Note: the PDK is modified. The flow below ran on ASAP7 with modified .lib files, in which the cells' delays, pin capacitances and power were randomly rescaled. The results are therefore not those of the original ASAP7. The other PDK files (.lef, .gds, wire RC) are unchanged.

### config.mk
export PLATFORM = asap7
export DESIGN_NAME = smart_toilet_dispense_ctrl
export DESIGN_NICKNAME = d
export VERILOG_FILES = /design/src/rtl/smart_toilet_dispense_ctrl.sv
export SDC_FILE = /design/constraint.sdc
export NUM_CORES = 1
export LEC_CHECK = 0
export ABC_AREA = 1
export BUFFER_PORTS_ARGS = -buffer_cell BUFx2_ASAP7_75t_R
export CAP_MARGIN = 10
export CORE_ASPECT_RATIO = 0.7
export CORE_MARGIN = 1.5
export CORE_UTILIZATION = 69
export CORNER = TC
export CTS_BUF_LIST = BUFx8_ASAP7_75t_R
export DETAILED_ROUTE_END_ITERATION = 8
export GPL_TIMING_DRIVEN = 0
export PLACE_DENSITY = 0.95
export SETUP_SLACK_MARGIN = 40.0
export SLEW_MARGIN = 20
export SYNTH_ARGS = -nofsm -noshare
export SYNTH_HDL_FRONTEND = slang
export SYNTH_SLANG_ARGS = --single-unit
export TC_NLDM_LIB_FILES = /design/modified/asap7sc7p5t_AO_RVT_TT_nldm_211120.lib /design/modified/asap7sc7p5t_INVBUF_RVT_TT_nldm_220122.lib /design/modified/asap7sc7p5t_OA_RVT_TT_nldm_211120.lib /design/modified/asap7sc7p5t_SIMPLE_RVT_TT_nldm_211120.lib /design/modified/asap7sc7p5t_SEQ_RVT_TT_nldm_220123.lib
### constraint.sdc
# times in ps, capacitances in fF
create_clock -name clk_i -period 1130 [get_ports clk_i]
set_input_delay 56.5 -clock clk_i [delete_from_list [all_inputs] [get_ports clk_i]]
set_output_delay 56.5 -clock clk_i [all_outputs]
set_load 1 [all_outputs]
### src/rtl/smart_toilet_dispense_ctrl.sv
// Inlet dosing sequencer: staggered valve pulses, settle wait, sample strobe, done.
// All outputs are registered. Cycle 0 is the cycle after start is sampled. Start is ignored while busy.
module smart_toilet_dispense_ctrl #(
  parameter int CW = 16
) (
  input  logic          clk_i,
  input  logic          rst_i,
  input  logic          start_i,
  input  logic          abort_i,
  input  logic [CW-1:0] d1_i,
  input  logic [CW-1:0] d2_i,
  input  logic [CW-1:0] d3_i,
  input  logic [CW-1:0] pulse_len_i,
  input  logic [CW-1:0] settle_len_i,
  output logic          valve1_o,
  output logic          valve2_o,
  output logic          valve3_o,
  output logic          busy_o,
  output logic          sample_strobe_o,
  output logic          done_o,
  output logic          aborted_o,
  output logic          err_o
);

  localparam int TW = CW + 1;
  localparam logic [TW-1:0] T_ONE = TW'(1);
  localparam logic [CW-1:0] C_ONE = CW'(1);

  typedef enum logic [2:0] {IDLE, DOSE, SETTLE, SAMPLE, FINISH} state_t;

  state_t        state_q;
  logic          rst_sync_q;
  logic [CW-1:0] d1_q, d2_q, d3_q, pulse_q, settle_q, s_q;
  logic [TW-1:0] end_q, t_q;
  logic          valve1_q, valve2_q, valve3_q, busy_q;
  logic          sample_q, done_q, aborted_q, err_q;

  logic [TW-1:0] t_d, end_d;
  logic [CW-1:0] dmax;

  // Window test in CW+1 bits so d + pulse_len never wraps.
  function automatic logic in_win(input logic [TW-1:0] t, input logic [CW-1:0] d,
                                  input logic [CW-1:0] p);
    logic [TW-1:0] lo, hi;
    lo = {1'b0, d};
    hi = {1'b0, d} + {1'b0, p};
    return (lo <= t) && (t < hi);
  endfunction

  always_comb begin
    dmax = d1_i;
    if (d2_i > dmax) dmax = d2_i;
    if (d3_i > dmax) dmax = d3_i;
    end_d = {1'b0, dmax} + {1'b0, pulse_len_i};
    t_d   = t_q + T_ONE;
  end

  // Reset deassertion is delayed one edge so the FSM leaves reset cleanly.
  always_ff @(posedge clk_i or posedge rst_i) begin
    if (rst_i) rst_sync_q <= 1'b1;
    else       rst_sync_q <= 1'b0;
  end

  always_ff @(posedge clk_i or posedge rst_i) begin
    if (rst_i) begin
      state_q   <= IDLE;
      d1_q      <= '0;
      d2_q      <= '0;
      d3_q      <= '0;
      pulse_q   <= '0;
      settle_q  <= '0;
      s_q       <= '0;
      end_q     <= '0;
      t_q       <= '0;
      valve1_q  <= 1'b0;
      valve2_q  <= 1'b0;
      valve3_q  <= 1'b0;
      busy_q    <= 1'b0;
      sample_q  <= 1'b0;
      done_q    <= 1'b0;
      aborted_q <= 1'b0;
      err_q     <= 1'b0;
    end else if (!rst_sync_q) begin
      sample_q  <= 1'b0;
      done_q    <= 1'b0;
      aborted_q <= 1'b0;
      err_q     <= 1'b0;
      case (state_q)
        // FINISH behaves as idle for start so a back-to-back run begins at its closing edge.
        IDLE, FINISH: begin
          state_q <= IDLE;
          if (start_i) begin
            if (pulse_len_i == '0) begin
              err_q <= 1'b1;
            end else begin
              d1_q     <= d1_i;
              d2_q     <= d2_i;
              d3_q     <= d3_i;
              pulse_q  <= pulse_len_i;
              settle_q <= settle_len_i;
              end_q    <= end_d;
              t_q      <= '0;
              busy_q   <= 1'b1;
              valve1_q <= in_win('0, d1_i, pulse_len_i);
              valve2_q <= in_win('0, d2_i, pulse_len_i);
              valve3_q <= in_win('0, d3_i, pulse_len_i);
              state_q  <= DOSE;
            end
          end
        end
        DOSE, SETTLE, SAMPLE: begin
          if (abort_i) begin
            state_q   <= IDLE;
            valve1_q  <= 1'b0;
            valve2_q  <= 1'b0;
            valve3_q  <= 1'b0;
            busy_q    <= 1'b0;
            aborted_q <= 1'b1;
          end else begin
            case (state_q)
              DOSE: begin
                if (t_q == end_q - T_ONE) begin
                  valve1_q <= 1'b0;
                  valve2_q <= 1'b0;
                  valve3_q <= 1'b0;
                  s_q      <= '0;
                  if (settle_q == '0) begin
                    state_q  <= SAMPLE;
                    sample_q <= 1'b1;
                  end else begin
                    state_q <= SETTLE;
                  end
                end else begin
                  t_q      <= t_d;
                  valve1_q <= in_win(t_d, d1_q, pulse_q);
                  valve2_q <= in_win(t_d, d2_q, pulse_q);
                  valve3_q <= in_win(t_d, d3_q, pulse_q);
                end
              end
              SETTLE: begin
                if (s_q == settle_q - C_ONE) begin
                  state_q  <= SAMPLE;
                  sample_q <= 1'b1;
                end else begin
                  s_q <= s_q + C_ONE;
                end
              end
              default: begin
                state_q <= FINISH;
                busy_q  <= 1'b0;
                done_q  <= 1'b1;
              end
            endcase
          end
        end
        default: state_q <= IDLE;
      endcase
    end
  end

  assign valve1_o        = valve1_q;
  assign valve2_o        = valve2_q;
  assign valve3_o        = valve3_q;
  assign busy_o          = busy_q;
  assign sample_strobe_o = sample_q;
  assign done_o          = done_q;
  assign aborted_o       = aborted_q;
  assign err_o           = err_q;

endmodule
### asap7_excerpts/config.mk
# Excerpt of asap7/config.mk
# The design's config.mk overrides what is set with ?=.
export DONT_USE_CELLS          = *x1p*_ASAP7* *xp*_ASAP7*
export DONT_USE_CELLS          += SDF* ICG*
export IO_PLACER_H             ?= M4
export IO_PLACER_V             ?= M5
export MIN_ROUTING_LAYER       ?= M2
export MIN_CLK_ROUTING_LAYER   ?= M4
export MAX_ROUTING_LAYER       ?= M7
### asap7_excerpts/tech.lef
# Excerpt of asap7/lef/asap7_tech_1x_201209.lef
LAYER M2
  TYPE ROUTING ;
  DIRECTION HORIZONTAL ;
  WIDTH 0.018 ;
  PITCH 0.045 0.036 ;
END M2
LAYER M3
  TYPE ROUTING ;
  DIRECTION VERTICAL ;
  PITCH 0.036 ;
  WIDTH 0.018 ;
END M3
LAYER M4
  TYPE ROUTING ;
  DIRECTION HORIZONTAL ;
  PITCH 0.048 ;
  WIDTH 0.024 ;
END M4
LAYER M5
  TYPE ROUTING ;
  DIRECTION VERTICAL ;
  PITCH 0.048 ;
  WIDTH 0.024 ;
END M5
LAYER M6
  TYPE ROUTING ;
  DIRECTION HORIZONTAL ;
  PITCH 0.064 ;
  WIDTH 0.032 ;
END M6
LAYER M7
  TYPE ROUTING ;
  DIRECTION VERTICAL ;
  PITCH 0.064 ;
  WIDTH 0.032 ;
  TYPE ROUTING ;
  DIRECTION VERTICAL ;
END M7
# Excerpt of asap7/lef/asap7sc7p5t_28_R_1x_220121a.lef
SITE asap7sc7p5t
  CLASS CORE ;
  SIZE 0.054 BY 0.270 ;
END asap7sc7p5t
### asap7_excerpts/setRC.tcl
# Excerpt of asap7/setRC.tcl
# kohm/um and fF/um, for estimates until the routed wires are extracted.
set_layer_rc -layer M2 -resistance 4.62311E-02 -capacitance 1.84542E-01
set_layer_rc -layer M3 -resistance 3.63251E-02 -capacitance 1.53955E-01
set_layer_rc -layer M4 -resistance 2.03083E-02 -capacitance 1.89434E-01
set_layer_rc -layer M5 -resistance 1.93005E-02 -capacitance 1.71593E-01
set_layer_rc -layer M6 -resistance 1.18619E-02 -capacitance 1.76146E-01
set_layer_rc -layer M7 -resistance 1.25311E-02 -capacitance 1.47030E-01
set_wire_rc -signal -resistance 3.23151E-02 -capacitance 1.73323E-01
set_wire_rc -clock -resistance 5.13971E-02 -capacitance 1.44549E-01
### asap7_excerpts/modified/cells.lib
/* modified .lib (not the original values) */
/* Excerpt of the modified library that the flow read. It holds, for a selection of cell families,
   the type with the most instances after synthesis of run 1. Some cells of the worst setup path
   after synthesis of run 1 are included. Some of that path's arcs have their delay table, with only
   the index points near the path's slews and loads. Of an arc's conditions, only those that set its
   delay on the path are kept. The other tables are samples, cut to their first index points. All
   files have the units and conditions of the first. Other cells, attributes and tables are omitted.
   */
/* /design/modified/asap7sc7p5t_AO_RVT_TT_nldm_211120.lib (modified) */
library (asap7sc7p5t_AO_RVT_TT_nldm_211120) {
  delay_model : table_lookup;
  capacitive_load_unit (1,ff);
  leakage_power_unit : "1pW";
  time_unit : "1ps";
  voltage_unit : "1V";
  nom_voltage : 0.7;
  lu_table_template (delay_template_7x7_x1) {
    variable_1 : input_net_transition;
    variable_2 : total_output_net_capacitance;
  }
  cell (AO21x1_ASAP7_75t_R) {
    area : 0.08748;
    leakage_power () {
      value : 206.266;
    }
    pin (Y) {
      direction : output;
      function : "(A1 * A2) + (B)";
    }
    pin (A1) {
      direction : input;
      capacitance : 0.589387;
    }
    pin (A2) {
      direction : input;
      capacitance : 0.604221;
    }
    pin (B) {
      direction : input;
      capacitance : 0.604981;
    }
  }
  cell (AOI22x1_ASAP7_75t_R) {
    area : 0.1458;
    pin (Y) {
      direction : output;
      function : "(!A1 * !B1) + (!A1 * !B2) + (!A2 * !B1) + (!A2 * !B2)";
      timing () {
        related_pin : "A1";
        timing_sense : negative_unate;
        timing_type : combinational;
        when : "(A2 * !B1 * B2)";
        cell_rise (delay_template_7x7_x1) {
          index_1 ("10, 20");
          index_2 ("0.72, 1.44, 2.88, 5.76");
          values ( \
            "12.6591, 15.3027, 20.6497, 31.1768", \
            "15.7615, 18.424, 23.8018, 34.2106" \
          );
        }
      }
    }
    pin (A1) {
      direction : input;
      capacitance : 1.13553;
    }
    pin (A2) {
      direction : input;
      capacitance : 1.2778;
    }
    pin (B1) {
      direction : input;
      capacitance : 1.0361;
    }
    pin (B2) {
      direction : input;
      capacitance : 1.18863;
    }
  }
}
/* /design/modified/asap7sc7p5t_INVBUF_RVT_TT_nldm_220122.lib (modified) */
library (asap7sc7p5t_INVBUF_RVT_TT_nldm_211120) {
  lu_table_template (delay_template_7x7_x1) {
    variable_1 : input_net_transition;
    variable_2 : total_output_net_capacitance;
  }
  cell (BUFx2_ASAP7_75t_R) {
    area : 0.0729;
    leakage_power () {
      value : 360.165;
    }
    pin (Y) {
      direction : output;
      function : "A";
      timing () {
        related_pin : "A";
        timing_sense : positive_unate;
        timing_type : combinational;
        cell_rise (delay_template_7x7_x1) {
          index_1 ("5, 10");
          index_2 ("5.76, 11.52");
          values ( \
            "33.9731, 48.7909", \
            "36.3276, 51.0572" \
          );
        }
      }
    }
    pin (A) {
      direction : input;
      capacitance : 0.764019;
    }
  }
  cell (INVx1_ASAP7_75t_R) {
    area : 0.04374;
    leakage_power () {
      value : 69.0644;
    }
    pin (Y) {
      direction : output;
      function : "!A";
      timing () {
        related_pin : "A";
        timing_sense : negative_unate;
        timing_type : combinational;
        cell_fall (delay_template_7x7_x1) {
          index_1 ("10, 20");
          index_2 ("0.72, 1.44, 2.88, 5.76");
          values ( \
            "7.86728, 10.3628, 15.1335, 24.6322", \
            "10.3082, 13.6418, 18.7697, 28.2509" \
          );
        }
      }
    }
    pin (A) {
      direction : input;
      capacitance : 0.886497;
    }
  }
}
/* /design/modified/asap7sc7p5t_OA_RVT_TT_nldm_211120.lib (modified) */
library (asap7sc7p5t_OA_RVT_TT_nldm_211120) {
  lu_table_template (delay_template_7x7_x1) {
    variable_1 : input_net_transition;
    variable_2 : total_output_net_capacitance;
  }
  cell (OA211x2_ASAP7_75t_R) {
    area : 0.11664;
    pin (Y) {
      direction : output;
      function : "(A1 * B * C) + (A2 * B * C)";
      timing () {
        related_pin : "B";
        timing_sense : positive_unate;
        timing_type : combinational;
        when : "(A1 * !A2 * C)";
        cell_rise (delay_template_7x7_x1) {
          index_1 ("5, 10, 20");
          index_2 ("1.44, 2.88");
          values ( \
            "24.1936, 27.9253", \
            "25.3436, 29.0714", \
            "27.4963, 31.2223" \
          );
        }
      }
    }
    pin (A1) {
      direction : input;
      capacitance : 0.575949;
    }
    pin (A2) {
      direction : input;
      capacitance : 0.609951;
    }
    pin (B) {
      direction : input;
      capacitance : 0.464698;
    }
    pin (C) {
      direction : input;
      capacitance : 0.477256;
    }
  }
  cell (OAI21x1_ASAP7_75t_R) {
    area : 0.11664;
    leakage_power () {
      value : 254.955;
    }
    pin (Y) {
      direction : output;
      function : "(!A1 * !A2) + (!B)";
    }
    pin (A1) {
      direction : input;
      capacitance : 1.31263;
    }
    pin (A2) {
      direction : input;
      capacitance : 1.12395;
    }
    pin (B) {
      direction : input;
      capacitance : 1.47581;
    }
  }
}
/* /design/modified/asap7sc7p5t_SIMPLE_RVT_TT_nldm_211120.lib (modified) */
library (asap7sc7p5t_SIMPLE_RVT_TT_nldm_211120) {
  lu_table_template (delay_template_7x7_x1) {
    variable_1 : input_net_transition;
    variable_2 : total_output_net_capacitance;
  }
  power_lut_template (power_template_7x7_x1) {
    variable_1 : input_transition_time;
    variable_2 : total_output_net_capacitance;
  }
  cell (AND2x2_ASAP7_75t_R) {
    area : 0.08748;
    leakage_power () {
      value : 239.658;
    }
    pin (Y) {
      direction : output;
      function : "(A * B)";
    }
    pin (A) {
      direction : input;
      capacitance : 0.68149;
    }
    pin (B) {
      direction : input;
      capacitance : 0.742114;
    }
  }
  cell (AND5x1_ASAP7_75t_R) {
    area : 0.11664;
    pin (Y) {
      direction : output;
      function : "(A * B * C * D * E)";
      timing () {
        related_pin : "E";
        timing_sense : positive_unate;
        timing_type : combinational;
        cell_rise (delay_template_7x7_x1) {
          index_1 ("10, 20");
          index_2 ("5.76, 11.52");
          values ( \
            "49.2935, 68.1277", \
            "50.5667, 69.3946" \
          );
        }
      }
    }
    pin (A) {
      direction : input;
      capacitance : 0.72679;
    }
    pin (B) {
      direction : input;
      capacitance : 0.659403;
    }
    pin (C) {
      direction : input;
      capacitance : 0.658095;
    }
    pin (D) {
      direction : input;
      capacitance : 0.660124;
    }
    pin (E) {
      direction : input;
      capacitance : 0.712084;
    }
  }
  cell (FAx1_ASAP7_75t_R) {
    area : 0.20412;
    leakage_power () {
      value : 445.597;
    }
    pin (CON) {
      direction : output;
      function : "(!A * !B) + (!A * !CI) + (!B * !CI)";
      timing () {
        related_pin : "CI";
        timing_sense : negative_unate;
        timing_type : combinational;
        when : "(!A * B)";
        cell_rise (delay_template_7x7_x1) {
          index_1 ("20, 40");
          index_2 ("1.44, 2.88, 5.76");
          values ( \
            "30.1421, 42.0136, 65.7207", \
            "37.0073, 48.8844, 72.4417" \
          );
        }
      }
    }
    pin (SN) {
      direction : output;
      function : "(A * B * !CI) + (A * !B * CI) + (!A * B * CI) + (!A * !B * !CI)";
    }
    pin (A) {
      direction : input;
      capacitance : 2.61255;
    }
    pin (B) {
      direction : input;
      capacitance : 2.8553;
    }
    pin (CI) {
      direction : input;
      capacitance : 2.13708;
    }
  }
  cell (NAND2x1_ASAP7_75t_R) {
    area : 0.08748;
    leakage_power () {
      value : 161.487;
    }
    pin (Y) {
      direction : output;
      function : "(!A) + (!B)";
      timing () {
        related_pin : "A";
        timing_sense : negative_unate;
        timing_type : combinational;
        cell_fall (delay_template_7x7_x1) {
          index_1 ("40, 80, 160, 320");
          index_2 ("0.72, 1.44, 2.88");
          values ( \
            "13.0902, 16.146, 21.292", \
            "16.1223, 20.3078, 26.8935", \
            "18.903, 24.8366, 34.0759", \
            "19.524, 28.3044, 41.6129" \
          );
        }
      }
    }
    pin (A) {
      direction : input;
      capacitance : 1.41596;
    }
    pin (B) {
      direction : input;
      capacitance : 1.41617;
    }
  }
  cell (NOR2x1_ASAP7_75t_R) {
    area : 0.08748;
    leakage_power () {
      value : 144.431;
    }
    pin (Y) {
      direction : output;
      function : "(!A * !B)";
      timing () {
        related_pin : "B";
        timing_sense : negative_unate;
        timing_type : combinational;
        cell_rise (delay_template_7x7_x1) {
          index_1 ("5, 10, 20, 40");
          index_2 ("0.72, 1.44, 2.88, 5.76");
          values ( \
            "6.08275, 8.26055, 12.4821, 20.7534", \
            "7.18795, 9.41976, 13.5956, 21.9098", \
            "9.08565, 11.7106, 16.001, 24.3436", \
            "11.5999, 15.1063, 20.6168, 29.191" \
          );
        }
      }
      internal_power () {
        related_pin : "B";
        rise_power (power_template_7x7_x1) {
          index_1 ("5, 10, 20");
          index_2 ("0.72, 1.44");
          values ( \
            "0.257732, 0.262783", \
            "0.24956, 0.257333", \
            "0.24395, 0.248091" \
          );
        }
      }
    }
    pin (A) {
      direction : input;
      capacitance : 1.08147;
    }
    pin (B) {
      direction : input;
      capacitance : 1.09855;
    }
  }
  cell (OR3x1_ASAP7_75t_R) {
    area : 0.08748;
    leakage_power () {
      value : 194.609;
    }
    pin (Y) {
      direction : output;
      function : "(A) + (B) + (C)";
    }
    pin (A) {
      direction : input;
      capacitance : 0.845858;
    }
    pin (B) {
      direction : input;
      capacitance : 0.790879;
    }
    pin (C) {
      direction : input;
      capacitance : 0.791288;
    }
  }
  cell (OR4x1_ASAP7_75t_R) {
    area : 0.10206;
    pin (Y) {
      direction : output;
      function : "(A) + (B) + (C) + (D)";
      timing () {
        related_pin : "D";
        timing_sense : positive_unate;
        timing_type : combinational;
        cell_fall (delay_template_7x7_x1) {
          index_1 ("10, 20");
          index_2 ("0.72, 1.44, 2.88");
          values ( \
            "43.3373, 48.0042, 55.5918", \
            "45.4813, 50.1723, 57.7591" \
          );
        }
      }
    }
    pin (A) {
      direction : input;
      capacitance : 0.85253;
    }
    pin (B) {
      direction : input;
      capacitance : 0.789153;
    }
    pin (C) {
      direction : input;
      capacitance : 0.783321;
    }
    pin (D) {
      direction : input;
      capacitance : 0.811142;
    }
  }
  cell (TIEHIx1_ASAP7_75t_R) {
    area : 0.04374;
    leakage_power () {
      value : 2.28853;
    }
    pin (H) {
      direction : output;
      function : "1";
    }
  }
  cell (XOR2x2_ASAP7_75t_R) {
    area : 0.16038;
    leakage_power () {
      value : 447.482;
    }
    pin (Y) {
      direction : output;
      function : "(A * !B) + (!A * B)";
      timing () {
        related_pin : "A";
        timing_sense : positive_unate;
        timing_type : combinational;
        when : "!B";
        cell_rise (delay_template_7x7_x1) {
          index_1 ("5, 10");
          index_2 ("1.44, 2.88");
          values ( \
            "17.022, 19.9089", \
            "17.9134, 20.7983" \
          );
        }
      }
      internal_power () {
        related_pin : "B";
        when : "!A";
        rise_power (power_template_7x7_x1) {
          index_1 ("5, 10, 20");
          index_2 ("1.44, 2.88, 5.76");
          values ( \
            "0.162408, 0.167487, 0.17398", \
            "0.16011, 0.165469, 0.172052", \
            "0.157824, 0.162596, 0.166419" \
          );
        }
      }
    }
    pin (A) {
      direction : input;
      capacitance : 1.38126;
    }
    pin (B) {
      direction : input;
      capacitance : 1.45805;
    }
  }
}
/* /design/modified/asap7sc7p5t_SEQ_RVT_TT_nldm_220123.lib (modified) */
library (asap7sc7p5t_SEQ_RVT_TT_nldm_220123) {
  lu_table_template (delay_template_7x7) {
    variable_1 : input_net_transition;
    variable_2 : total_output_net_capacitance;
  }
  power_lut_template (passive_power_template_7x1) {
    variable_1 : input_transition_time;
  }
  cell (DFFASRHQNx1_ASAP7_75t_R) {
    area : 0.37908;
    leakage_power () {
      value : 585.767;
    }
    pin (QN) {
      direction : output;
      function : "IQN";
      timing () {
        related_pin : "CLK";
        timing_sense : non_unate;
        timing_type : rising_edge;
        cell_rise (delay_template_7x7) {
          index_1 ("5, 10");
          index_2 ("0.72, 1.44, 2.88");
          values ( \
            "44.6188, 49.1312, 56.5514", \
            "46.1193, 50.6302, 58.0554" \
          );
        }
      }
    }
    pin (CLK) {
      direction : input;
      capacitance : 0.657317;
      internal_power () {
        when : "(!D * !RESETN * !SETN * !QN)";
        rise_power (passive_power_template_7x1) {
          index_1 ("5, 10, 20");
          values ( \
            "0.264344, 0.261467, 0.256636" \
          );
        }
      }
    }
    pin (D) {
      direction : input;
      capacitance : 0.797584;
    }
    pin (RESETN) {
      direction : input;
      capacitance : 1.0505;
    }
    pin (SETN) {
      direction : input;
      capacitance : 1.53282;
    }
    ff (IQN,IQNN) {
      clear : "!SETN";
      clocked_on : "CLK";
      next_state : "!D";
      preset : "!RESETN";
    }
  }
}
# results with the modified .lib
=== Use of the excerpt's cells after synthesis of run 1 ===
{| class="wikitable"
|+ Cells by type
! cell type !! count !! area (um2)
|-
| NOR2x1 || 417 || 36.479
|-
| INVx1 || 306 || 13.384
|-
| XOR2x2 || 172 || 27.585
|-
| AO21x1 || 165 || 14.434
|-
| DFFASRHQNx1 || 142 || 53.829
|-
| AND2x2 || 102 || 8.923
|-
| OAI21x1 || 96 || 11.197
|-
| NAND2x1 || 87 || 7.611
|-
| BUFx2 || 67 || 4.884
|-
| OA211x2 || 26 || 3.033
|-
| OR3x1 || 22 || 1.925
|-
| FAx1 || 18 || 3.674
|-
| AOI22x1 || 18 || 2.624
|-
| AND5x1 || 15 || 1.750
|-
| OR4x1 || 13 || 1.327
|-
| TIEHIx1 || 1 || 0.044
|-
| types not in the excerpt (31) || 537 || 65.800
|-
| all cells || 2204 || 258.503
|}

=== Worst setup path after synthesis of run 1, arc by arc ===
Ideal clock, no wire load.

* Path type: input -> register
* Arrival at the input port: 56.5 ps

{| class="wikitable"
|+ Arcs
! cell type !! timing arc !! edges !! input transition (ps) !! fanout !! load (fF) !! cell delay (ps)
|-
| BUFx2 || A to Y || rise to rise || 0.0 || 9 || 11.17 || 45.6
|-
| NAND2x1 || A to Y || rise to fall || 66.8 || 1 || 2.14 || 21.9
|-
| FAx1 || CI to CON || fall to rise || 23.9 || 2 || 1.72 || 33.8
|-
| NOR2x1 || A to Y || rise to fall || 63.5 || 2 || 1.76 || 20.7
|-
| NOR2x1 || B to Y || fall to rise || 21.5 || 1 || 0.89 || 9.9
|-
| INVx1 || A to Y || rise to fall || 11.8 || 2 || 2.79 || 15.5
|-
| FAx1 || CI to CON || fall to rise || 21.4 || 2 || 2.87 || 42.5
|-
| NAND2x1 || A to Y || rise to fall || 85.3 || 1 || 0.58 || 15.5
|-
| AO21x1 || A1 to Y || fall to fall || 15.9 || 2 || 1.96 || 26.3
|-
| OA211x2 || A1 to Y || fall to fall || 16.8 || 1 || 0.60 || 29.0
|-
| AO21x1 || B to Y || fall to fall || 11.4 || 2 || 2.04 || 26.0
|-
| OA21x2 || A1 to Y || fall to fall || 17.7 || 1 || 1.10 || 23.6
|-
| NOR2x1 || B to Y || fall to rise || 9.2 || 2 || 2.82 || 13.3
|-
| NAND2x1 || B to Y || rise to fall || 21.7 || 1 || 1.12 || 12.0
|-
| AOI22x1 || A1 to Y || fall to rise || 13.7 || 1 || 2.13 || 19.0
|-
| FAx1 || CI to SN || rise to rise || 30.7 || 1 || 1.42 || 56.8
|-
| NAND2x1 || A to Y || rise to fall || 55.8 || 1 || 0.81 || 14.7
|-
| OR4x1 || D to Y || fall to fall || 16.6 || 1 || 0.72 || 44.8
|-
| OR5x1 || E to Y || fall to fall || 16.5 || 1 || 0.93 || 56.5
|-
| AOI211x1 || B to Y || fall to rise || 20.5 || 1 || 0.46 || 14.3
|-
| OA211x2 || B to Y || rise to rise || 16.5 || 1 || 0.71 || 24.9
|-
| AND5x1 || E to Y || rise to rise || 10.1 || 1 || 1.12 || 34.1
|-
| OAI21x1 || A2 to Y || rise to fall || 16.1 || 1 || 1.20 || 10.7
|-
| AOI21x1 || B to Y || fall to rise || 19.2 || 1 || 1.10 || 15.3
|-
| NOR2x1 || B to Y || rise to fall || 17.9 || 1 || 0.79 || 8.5
|}

* Arrival time: 691.5 ps
* Required time: 1122.5 ps
* Slack: 431.0 ps

# results with the modified .lib
==> reports/results.txt, run 1 <==
Status = completed
Post-Place Cells = 2,523
Routed WL = 6884 um
Xor-xnor portion of the synthesized cell area = 13.10%
Die W = 26.13 um
Placer Congestion = 0.6418
GRT Residual Overflow = 0
CTS buffer count = 17
Compound-Gate Fraction of Synth Area = 21.44%
Port bufs = 56
Via count = 20.96k
Simple-gate share of the synthesized area = 33.90%
Synth Warn # = 1
Drt pass-1 iters = 4
Register area share after synthesis = 20.82%
Post-synthesis cell area = 258.5 um^2
Adder-Cell Fraction of Synth Area = 1.675%
Final count of negative-setup-slack endpoints = 0
Clock transition at the registers of the reported paths = 27 ps
CP top delay family = simple AND/OR/NAND/NOR gates
Number of H-tree levels = 4
CP most frequent cell = NOR2x1
WP data arrival = 808 ps
Placeable Area = 368.2 um^2
Fraction of layout cells with a size suffix above 1 = 29.25%
Number of DRC markers in iteration 0 = 527
Antenna Cells = 0
Vias/cell = 8.115
Yosys top cell area share = 20.82%
Bufs and invs on worst path = 4
Non-Filler Instances = 2,583
Leakage = 0.3753 uW
NumNets Final = 2,554
Die area = 501.6 um^2
Top Ports = 92
Yosys cell types = 47
Clk_skew = 8.408 ps
Fillcell total = 1,591
Vias in the first global route = 18.80k
Slew Limit Fails = 0
Slew margin rel. = 54.83%
M3 WL = 3200 um
Slowest-stage cell, CP = FAx1
Crit end category = register
Skew-Pair Late Insertion Delay = 99 ps
Max Fclk = 1.390 GHz
DR DRC count = 0
Power per cell area = 6010 nW/um^2
Required @ worst endpoint = 1219 ps
CTS root buffer = BUFx8
Cells after Synth = 2,204
Util after Layout = 76.20%
Final hold viol count = 0
Synth top area cells = DFFASRHQNx1 (21%), NOR2x1 (14%), XOR2x2 (11%), AO21x1 (5.6%), INVx1 (5.2%)
Max-cap viol count = 0
Synthesized area per cell = 0.1173 um^2
Area Growth Syn to Fin = 8.528%
M4 wire len = 1391 um
Final ANT Viol Nets = 0
Min-delay worst type = input pin to register
CP max stage delay = 62 ps
Least-Margin Pin Slew = 144.6 ps
Largest family of logic cells by synthesized area = simple AND/OR/NAND/NOR gates
Fin Setup TNS = 0 ps
Initial core utilization = 70.21%
Row count = 59
Seq cells post-synth = 142
Num Clock Sinks = 142
First-pass GRT wire length = 10,210 um
Post-synth ARST share = 100.0%
RSZ-0062 raised after global routing = no
Worst setup path class = input pin to register
Clock buffer depth = 2
Post-cts resize count = 0
CP Max Fanout = 5
Peak supply drop = 2.280 mV
Largest net degree at the start of global routing = 34
Total GRT Usage = 16.32%
CP Launch Type = input pin
Die Ht = 19.19 um
Top_reg_cell synth = DFFASRHQNx1
Dominant cell type by area after synthesis = DFFASRHQNx1
WL M2 = 1960 um
Final period utilization = 63.67%
TritonCTS clock tree = built
WL/cell = 2.665 um
HPWL Detailed = 5563 um
Tmin final = 719.5 ps
[cell type report]
type	instances	area (um^2)	share of cell area, %
multi-input cells	1640	181.3	64.61
inverters	323	14.46	5.155
repair buffers	88	7.873	2.806
well taps	118	3.441	1.226
plain buffers	97	8.908	3.175
flip-flops and latches	142	53.83	19.19
clock buffers	18	3.149	1.123
tie cells	143	6.255	2.230
clock inverters	14	1.371	0.4885
[path summary, 6_finish.rpt]
check / start / endpoint / slack (ps) / cells after the start
max: pulse_len_i[1] / valve1_o$_DFFE_PP0P_ / 411 / 26
max in group asynchronous: rst_i / d1_q[10]$_DFFE_PP0P_ / 890 / 6
min: d3_i[14] / d3_q[14]$_DFFE_PP0P_ / 0.7 / 2
max reg2reg: pulse_q[1]$_DFFE_PP0P_ / valve3_o$_DFFE_PP0P_ / 446 / 20
min in group asynchronous: rst_i / t_q[9]$_DFFE_PP0P_ / 9 / 3
min reg2reg: end_q[16]$_DFFE_PP0P_ / end_q[16]$_DFFE_PP0P_ / 62 / 1
[cells in the mapped netlist, drive strengths merged, types with 5 or more instances]
master / instances
OR5: 5
AOI21: 76
AND4: 11
NOR2: 451
AND5: 15
OR2: 8
XNOR2: 38
XOR2: 173
OAI21: 96
OR3: 22
OA21: 86
NOR3: 77
OA22: 5
OA211: 26
MAJ: 5
AOI22: 18
OR4: 13
AND2: 105
AO21: 166
AND3: 95
BUF: 97
AO22: 19
DFFASRHQN: 142
FA: 18
INV: 323
AOI211: 7
NAND2: 94
[flip-flops by register name, summed over array words and instances, names as in the netlist]
| name | count |
|---|---|
| d3_q | 16 |
| valve3_o | 1 |
| end_q | 17 |
| sample_strobe_o | 1 |
| aborted_o | 1 |
| d2_q | 16 |
| valve2_o | 1 |
| rst_sync_q | 1 |
| err_o | 1 |
| pulse_q | 16 |
| settle_q | 16 |
| busy_o | 1 |
| t_q | 17 |
| valve1_o | 1 |
| state_q | 3 |
| s_q | 16 |
| d1_q | 16 |
| done_o | 1 |
[cells in the final DEF (no fill, tap or decap), types with 22 or more instances in the layout]
cell type    synthesis  layout
NOR3x1              76      76
OA211x2             26      26
BUFx2               67     151
AOI21x1             76      76
DFFASRHQNx1        142     142
NOR2x1             417     417
INVx1              306     308
AO21x1             165     165
NAND2x1             87      87
OR3x1               22      22
XNOR2x2             37      37
XOR2x2             172     172
OAI21x1             96      96
OA21x2              86      86
AND3x1              95      95
TIEHIx1              1     142
AND2x2             102     102
NOR2x2              34      34
[power breakdown]
group / switching, uW / internal, uW
clock network: 83.8 / 41.5
logic: 732 / 489
registers: 117 / 222
[through the flow]
| stage | hold slack, ps | total power [uW] | worst slack (ps) | instance area, um^2 |
|---|---|---|---|---|
| floorplan | 56.09 | 1400 | 314.7 | 264.7 |
| global placement | 59.40 | 1509 | 138.9 | 272.2 |
| detailed placement | 60.13 | 1536 | 354.8 | 274.0 |
| CTS | 0.06819 | 1664 | 421.6 | 280.5 |
| global route | 0.3406 | 1730 | 396.5 | 280.5 |
| finish | 0.7327 | 1686 | 410.5 | 280.5 |
[repair_timing]
| item | 4_1_cts | 5_1_grt |
|---|---|---|
| hold buffers | 27 | 1 |
| setup buffers | 0 | 0 |
| endpoints found under the hold margin | 47 | 1 |
[routing by layer]
metal	up-vias	track usage, %	part of all wire [%]
M1	7425	-	-
M2	10952	37.63	28
M3	2268	32.12	46
M4	287	5.926	20
M5	26	4.192	4.3
M6	4	0.1220	0.49
M7	-	0.03397	0.029
[cells by family after synthesis]
kind of cell             count (synthesis)
adder cells (fa/ha/maj)                 23
XOR/XNOR                               211
AND/OR/NAND/NOR                        896
flip-flops                             142
buffers and inverters                  420
AO/OA/AOI/OAI                          510
other                                    2
[worst register-to-register path, delay by kind of cell (launching register included)]
kind	cells	stage delay (ps)
AO/OA/AOI/OAI	12	293
flip-flops	1	95
AND/OR/NAND/NOR	3	33
buffers and inverters	2	29
adder cells (fa/ha/maj)	3	227
(Power assumes the default switching activity.)
==> run 2: changes to the inputs <==
Settings changed: CORE_UTILIZATION 69 to 64, PLACE_DENSITY 0.95 to 0.94.
Clock period 1130 ps to 705 ps, I/O delays scaled along.
# results with the modified .lib
==> reports/results.txt, run 2 (synthesized netlist as in run 1, its figures left out) <==
Status = finished, violations left
Failing checks = negative hold slack
CP Launch Type = register
Fin Setup TNS = 0 ps (unchanged)
Largest net degree at the start of global routing = 58 (+71%)
Row count = 61 (+3.4%)
Routed WL = 7145 um (+3.8%)
Clock share of power = 7.7% (+0.3 points)
Util after Layout = 73.00% (-3.2 points)
CTS root buffer = BUFx8
Final count of negative-setup-slack endpoints = 0 (unchanged)
Combinational Power Share = 72.6% (about the same)
Slowest-stage cell, CP = DFFASRHQNx1
Top flop regs = end_q: 17 flops, t_q: 17 flops
CP top delay family = compound AO/OA/AOI/OAI gates
Total GRT Usage = 15.61% (-0.71 points)
Num Clock Sinks = 142 (unchanged)
Tot Pwr = 2759 uW (+64%)
Leakage = 0.3950 uW (+5.3%)
Number of H-tree levels = 4 (unchanged)
Top Ports = 92 (unchanged)
Vias/cell = 8.069 (-0.57%)
Crit end category = register
Most common cell after layout, fill and taps aside = NOR2x1
WP data arrival = 762 ps (-47 ps)
Bufs and invs on worst path = 4 (unchanged)
Final hold viol count = 1 (+1)
Via count = 21.63k (+3.2%)
RSZ-0062 raised after global routing = yes
M3 WL = 3333 um (+4.2%)
Number of DRC markers in iteration 0 = 554 (+5.1%)
Area Growth Syn to Fin = 11.52%
Required @ worst endpoint = 798 ps (-420 ps)
Die area = 535.4 um^2 (+6.7%)
Peak supply drop = 3.677 mV (+61%)
Clock buffer depth = 2 (unchanged)
Max Fclk = 1.496 GHz
Power per cell area = 9571 nW/um^2 (+59%)
Hold WS = -0.3881 ps (-1.121 ps)
Worst setup path class = register to register
Port bufs = 56 (unchanged)
CP Max Fanout = 4 (-1)
M3 Use GR = 30.71% (-1.4 points)
CP max stage delay = 77 ps (+15 ps)
Vias in the first global route = 19.26k (+2.4%)
Min-delay worst type = input pin to register
Placeable Area = 394.9 um^2 (+7.3%)
M4 GRT Util = 7.275% (+1.3 points)
WL/cell = 2.665 um (about the same)
Antenna Cells = 0 (unchanged)
TritonCTS clock tree = built
Skew-Pair Late Insertion Delay = 103 ps (+4 ps)
Clk_skew = 10.35 ps (+1.944 ps)
Initial core utilization = 65.46% (-4.7 points)
DR DRC count = 0 (unchanged)
Max-cap viol count = 0 (unchanged)
M4 wire len = 1511 um (+8.6%)
GRT Residual Overflow = 0 (unchanged)
Reg2reg setup slack = 37 ps (-409 ps)
Slew margin rel. = 56.37% (+1.5 points)
Drt pass-1 iters = 6 (+2)
Placer Congestion = 0.6665 (+3.8%)
Slew Limit Fails = 0 (unchanged)
Fillcell total = 1,577 (-0.88%)
HPWL Detailed = 5524 um (-0.69%)
WL M2 = 2014 um (+2.8%)
CTS buffer count = 17 (unchanged)
Net Sw Frac = 55.23% (-0.070 points)
Commonest non-fill, non-tap cells in the layout = NOR2x1 (416), INVx1 (297), BUFx2 (222), XOR2x2 (172), AO21x1 (165)
Critical Path, Cell by Cell = NOR2x1 -> INVx2 -> FAx1 -> FAx1 -> OA211x2 -> AO21x1 -> NOR2x1 -> INVx1 -> AO22x1 -> OA211x2 -> AO21x1 -> NOR2x1 -> OAI21x1 -> OAI21x1 -> INVx2 -> FAx1 -> BUFx3 -> AOI22x1 -> OAI21x1 -> AOI21x1 -> OAI21x1 -> AOI21x1 -> NOR2x1
Gr busiest metal = M2
Sequential power share = 19.7% (-0.4 points)
Die W = 27.02 um (+3.4%)
Fin area = 288.3 um^2 (+2.8%)
Placed cell area = 273.3 um^2 (-0.24%)
Least-Margin Pin Slew = 139.6 ps (-4.922 ps)
Tmin final = 668.4 ps
First-pass GRT wire length = 10,520 um (+3.1%)
NumNets Final = 2,648 (+3.7%)
Final ANT Viol Nets = 0 (unchanged)
Clock transition at the registers of the reported paths = 33 ps (+6 ps)
GR Layer Usage M2 = 34.96% (-2.7 points)
Fraction of layout cells with a size suffix above 1 = 32.40% (+3.1 points)
Sw Pwr = 1524 uW (+63%)
Design internal power = 1235 uW (+64%)
Die Ht = 19.82 um (+3.2%)
Final period utilization = 94.80%
==> run 2: cell count changes in the layout (fill, tap and decap cells not counted), sizes merged <==
cell,previous run,this run
BUF,203,298
INV,336,333
CKINVDC,1,3
==> run 2: per-layer routing <==
| layer | share of wire (%) | vias up |
|---|---|---|
| M7 | 0.014 | - |
| M6 | 0.43 | 2 |
| M5 | 3.5 | 29 |
| M4 | 21 | 297 |
| M3 | 47 | 2372 |
| M2 | 28 | 11321 |
| M1 | - | 7613 |
==> run 2: final timing paths <==
path,start,endpoint,depth (start not counted)
setup / recovery,pulse_q[0]$_DFFE_PP0P_,valve3_o$_DFFE_PP0P_,23
hold / removal,d1_i[4],d1_q[4]$_DFFE_PP0P_,3
setup reg to reg,pulse_q[0]$_DFFE_PP0P_,valve3_o$_DFFE_PP0P_,23
hold reg to reg,valve2_o$_DFFE_PP0P_,valve2_o$_DFFE_PP0P_,3
max in group asynchronous,rst_i,rst_sync_q$_DFF_PP1_,5
min in group asynchronous,rst_i,done_o$_DFFE_PP0N_,4
==> run 2: power by group through the flow <==
stage / Sequential (uW) / Combinational (uW) / Clock [uW]
2_1_floorplan: 509 / 1730 / 0
4_1_cts: 535 / 1950 / 209
3_3_place_gp: 540 / 1880 / 0
6_report: 544 / 2000 / 213
3_5_place_dp: 543 / 1920 / 0
5_1_grt: 547 / 2060 / 216
==> run 2: layout make-up <==
type	count	area [um^2]	area share, %
clock inverters	13	1.895	0.6575
repair buffers	182	14.38	4.987
flip-flops and latches	142	53.83	18.67
tie cells	143	6.255	2.170
multi-input cells	1640	181.3	62.91
clock buffers	19	3.324	1.153
well taps	122	3.558	1.234
plain buffers	97	9.040	3.136
inverters	323	14.65	5.083
==> run 2: tightest hold or removal path, stage by stage <==
cell	delay, ps
BUFx2	34
AND3x1	23
AO21x1	19
==> run 2: per-stage QoR <==
| step | worst slack, ps | instances |
|---|---|---|
| 2_1_floorplan | 41.99 | 2345 |
| 3_3_place_gp | -40.65 | 2523 |
| 5_1_grt | 23.99 | 2681 |
| 3_5_place_dp | -51.71 | 2525 |
| 6_report | 36.64 | 2681 |
| 4_1_cts | 39.90 | 2663 |
==> run 2: timing repair <==
action	4_1_cts	5_1_grt
hold buffers	100	2
setup buffers	6	16
setup endpoints to repair	11	20
endpoints found under the hold margin	110	2
pin swaps	3	24
resized for setup	1	16
==> run 3: changes to the inputs <==
Settings changed: RECOVER_POWER set to 25.
# results with the modified .lib
==> reports/results.txt, run 3 (synthesized netlist as in run 1, its figures left out) <==
Hold depth = 3 (unchanged)
Required @ worst endpoint = 799 ps (about the same)
Final hold viol count = 0 (-1)
Non-Filler Instances = 2,681 (unchanged)
Final count of negative-setup-slack endpoints = 0 (unchanged)
Cell count of the worst reg-to-reg path = 23 (unchanged)
DR DRC count = 0 (unchanged)
Most common cell after layout, fill and taps aside = NOR2x1
Hold WS = 1.955 ps (+2.343 ps)
Initial core utilization = 65.46% (unchanged)
Die area = 535.4 um^2 (unchanged)
Fillcell total = 1,582 (+0.32%)
NumNets Final = 2,648 (unchanged)
Area Growth Syn to Fin = 11.34%
Routed WL = 7145 um (unchanged)
WL/cell = 2.665 um (unchanged)
TritonCTS clock tree = built
Tmin final = 663.8 ps (-4.522 ps)
Clock buffer depth = 2 (unchanged)
Slew Limit Fails = 89 (+89)
Row count = 61 (unchanged)
CTS root buffer = BUFx8
WP data arrival = 758 ps (-4 ps)
Placer Congestion = 0.6665 (unchanged)
Final period utilization = 94.16% (-0.64 points)
Leakage = 0.3930 uW (-0.49%)
Via count = 21.65k (+0.069%)
Vias in the first global route = 19.26k (unchanged)
Clk_skew = 9.796 ps (-0.5557 ps)
Clock transition at the registers of the reported paths = 32 ps (about the same)
Commonest non-fill, non-tap cells in the layout = NOR2x1 (416), INVx1 (298), BUFx2 (223), XOR2x2 (172), AO21x1 (165)
CP Max Fanout = 4 (unchanged)
Max Fclk = 1.506 GHz (+0.68%)
Die W = 27.02 um (unchanged)
Fraction of layout cells with a size suffix above 1 = 32.36% (-0.039 points)
Num Clock Sinks = 142 (unchanged)
RSZ-0062 raised after global routing = yes
Top flop regs = end_q: 17 flops, t_q: 17 flops
Vias/cell = 8.075 (about the same)
Failing checks = max-capacitance violations, max-slew violations
Number of H-tree levels = 4 (unchanged)
Crit end category = register
Max-cap viol count = 1 (+1)
Worst setup path class = register to register
Least-Margin Pin Slew = 478.4 ps (+338.8 ps)
Status = finished, violations left
Number of DRC markers in iteration 0 = 536 (-3.2%)
First-pass GRT wire length = 10,520 um (unchanged)
Die Ht = 19.82 um (unchanged)
Skew-Pair Late Insertion Delay = 102 ps (about the same)
Top Ports = 92 (unchanged)
CP Launch Type = register
Slew margin rel. = -49.51% (-110 points)
Port bufs = 56 (unchanged)
Drt pass-1 iters = 4 (-2)
Peak supply drop = 3.669 mV (-0.22%)
Post-Place Cells = 2,525 (unchanged)
Min-delay worst type = input pin to register
Total GRT Usage = 15.61% (unchanged)
Largest net degree at the start of global routing = 58 (unchanged)
Final ANT Viol Nets = 0 (unchanged)
Power per cell area = 9583 nW/um^2 (+0.12%)
CTS buffer count = 17 (unchanged)
Placeable Area = 394.9 um^2 (unchanged)
HPWL Detailed = 5524 um (unchanged)
GRT Residual Overflow = 0 (unchanged)
Antenna Cells = 0 (unchanged)
-- run 3: cell count changes in the layout (fill, tap and decap cells not counted) --
cell | before | now
INVx8 | 1 | 0
BUFx2 | 222 | 223
INVx1 | 297 | 298
BUFx24 | 2 | 1
-- run 3: layout make-up --
cell class	instances	area, um^2	area share [%]
Tap cell	122	3.558	1.236
Buffer	97	9.040	3.141
Multi-Input combinational cell	1640	181.3	63.01
Timing Repair Buffer	182	14.01	4.868
Tie cell	143	6.255	2.173
Inverter	323	14.55	5.056
Clock inverter	13	1.895	0.6586
Clock buffer	19	3.324	1.155
Sequential cell	142	53.83	18.70
-- run 3: where the power goes --
part | leakage (uW) | total (uW) | switching [uW] | internal [uW]
logic | 0.332 | 2000 | 1190 | 807
clock network | 0.0141 | 212 | 141 | 71.1
registers | 0.0473 | 544 | 188 | 357
total | 0.393 | 2760 | 1520 | 1230
-- run 3: final timing paths --
kind                                   startpoint                    to  slack, ps
max in group asynchronous                   rst_i  rst_sync_q$_DFF_PP1_        198
min                                      d3_i[11]  d3_q[11]$_DFFE_PP0P_          2
min in group asynchronous                   rst_i   s_q[13]$_DFFE_PP0P_        112
max reg2reg                pulse_q[0]$_DFFE_PP0P_  valve3_o$_DFFE_PP0P_         41
min reg2reg                  valve2_o$_DFFE_PP0P_  valve2_o$_DFFE_PP0P_         63
max                        pulse_q[0]$_DFFE_PP0P_  valve3_o$_DFFE_PP0P_         41
-- run 3: timing repair --
action | 4_1_cts | 5_1_grt
setup endpoints to repair | 11 | 20
endpoints found under the hold margin | 110 | 2
pin swaps | 3 | 24
setup buffers | 6 | 16
hold buffers | 100 | 2
gates resized for setup | 1 | 16
-- run 3: stage by stage --
step | TNS [ps] | setup WS (ps) | instance area [um^2] | power, uW | util [%]
5_1_grt | 0 | 23.99 | 287.8 | 2827 | 72.88
3_3_place_gp | -68.56 | -40.65 | 272.4 | 2420 | 68.97
4_1_cts | 0 | 39.90 | 286.4 | 2693 | 72.52
3_5_place_dp | -166.4 | -51.71 | 273.3 | 2462 | 69.22
2_1_floorplan | 0 | 41.99 | 264.7 | 2243 | -
6_report | 0 | 41.16 | 287.8 | 2758 | 72.88
-- run 3: critical path, cell delays in order, from the launching register on --
cell         delay [ps]
DFFASRHQNx1          77
NOR2x1               23
INVx2                15
FAx1                 48
FAx1                 45
OA211x2              39
AO21x1               28
NOR2x1               10
INVx1                 8
AO22x1               30
OA211x2              30
AO21x1               28
NOR2x1               12
OAI21x1              15
OAI21x1              27
INVx2                16
FAx1                 71
BUFx3                39
AOI22x1              18
OAI21x1              18
AOI21x1              15
OAI21x1              13
AOI21x1              16
NOR2x1               10
-- run 3: routing by layer --
metal  share of wire, %  wire (um)  vias to the layer above  GRT usage, %
M7                    0          0                        -        0.1276
M6                 0.39         28                        2             0
M5                  3.8        268                       29         3.476
M3                   47       3326                     2417         30.71
M4                   21       1523                      286         7.275
M1                    -          -                     7613             -
M2                   28       1998                    11302         34.96
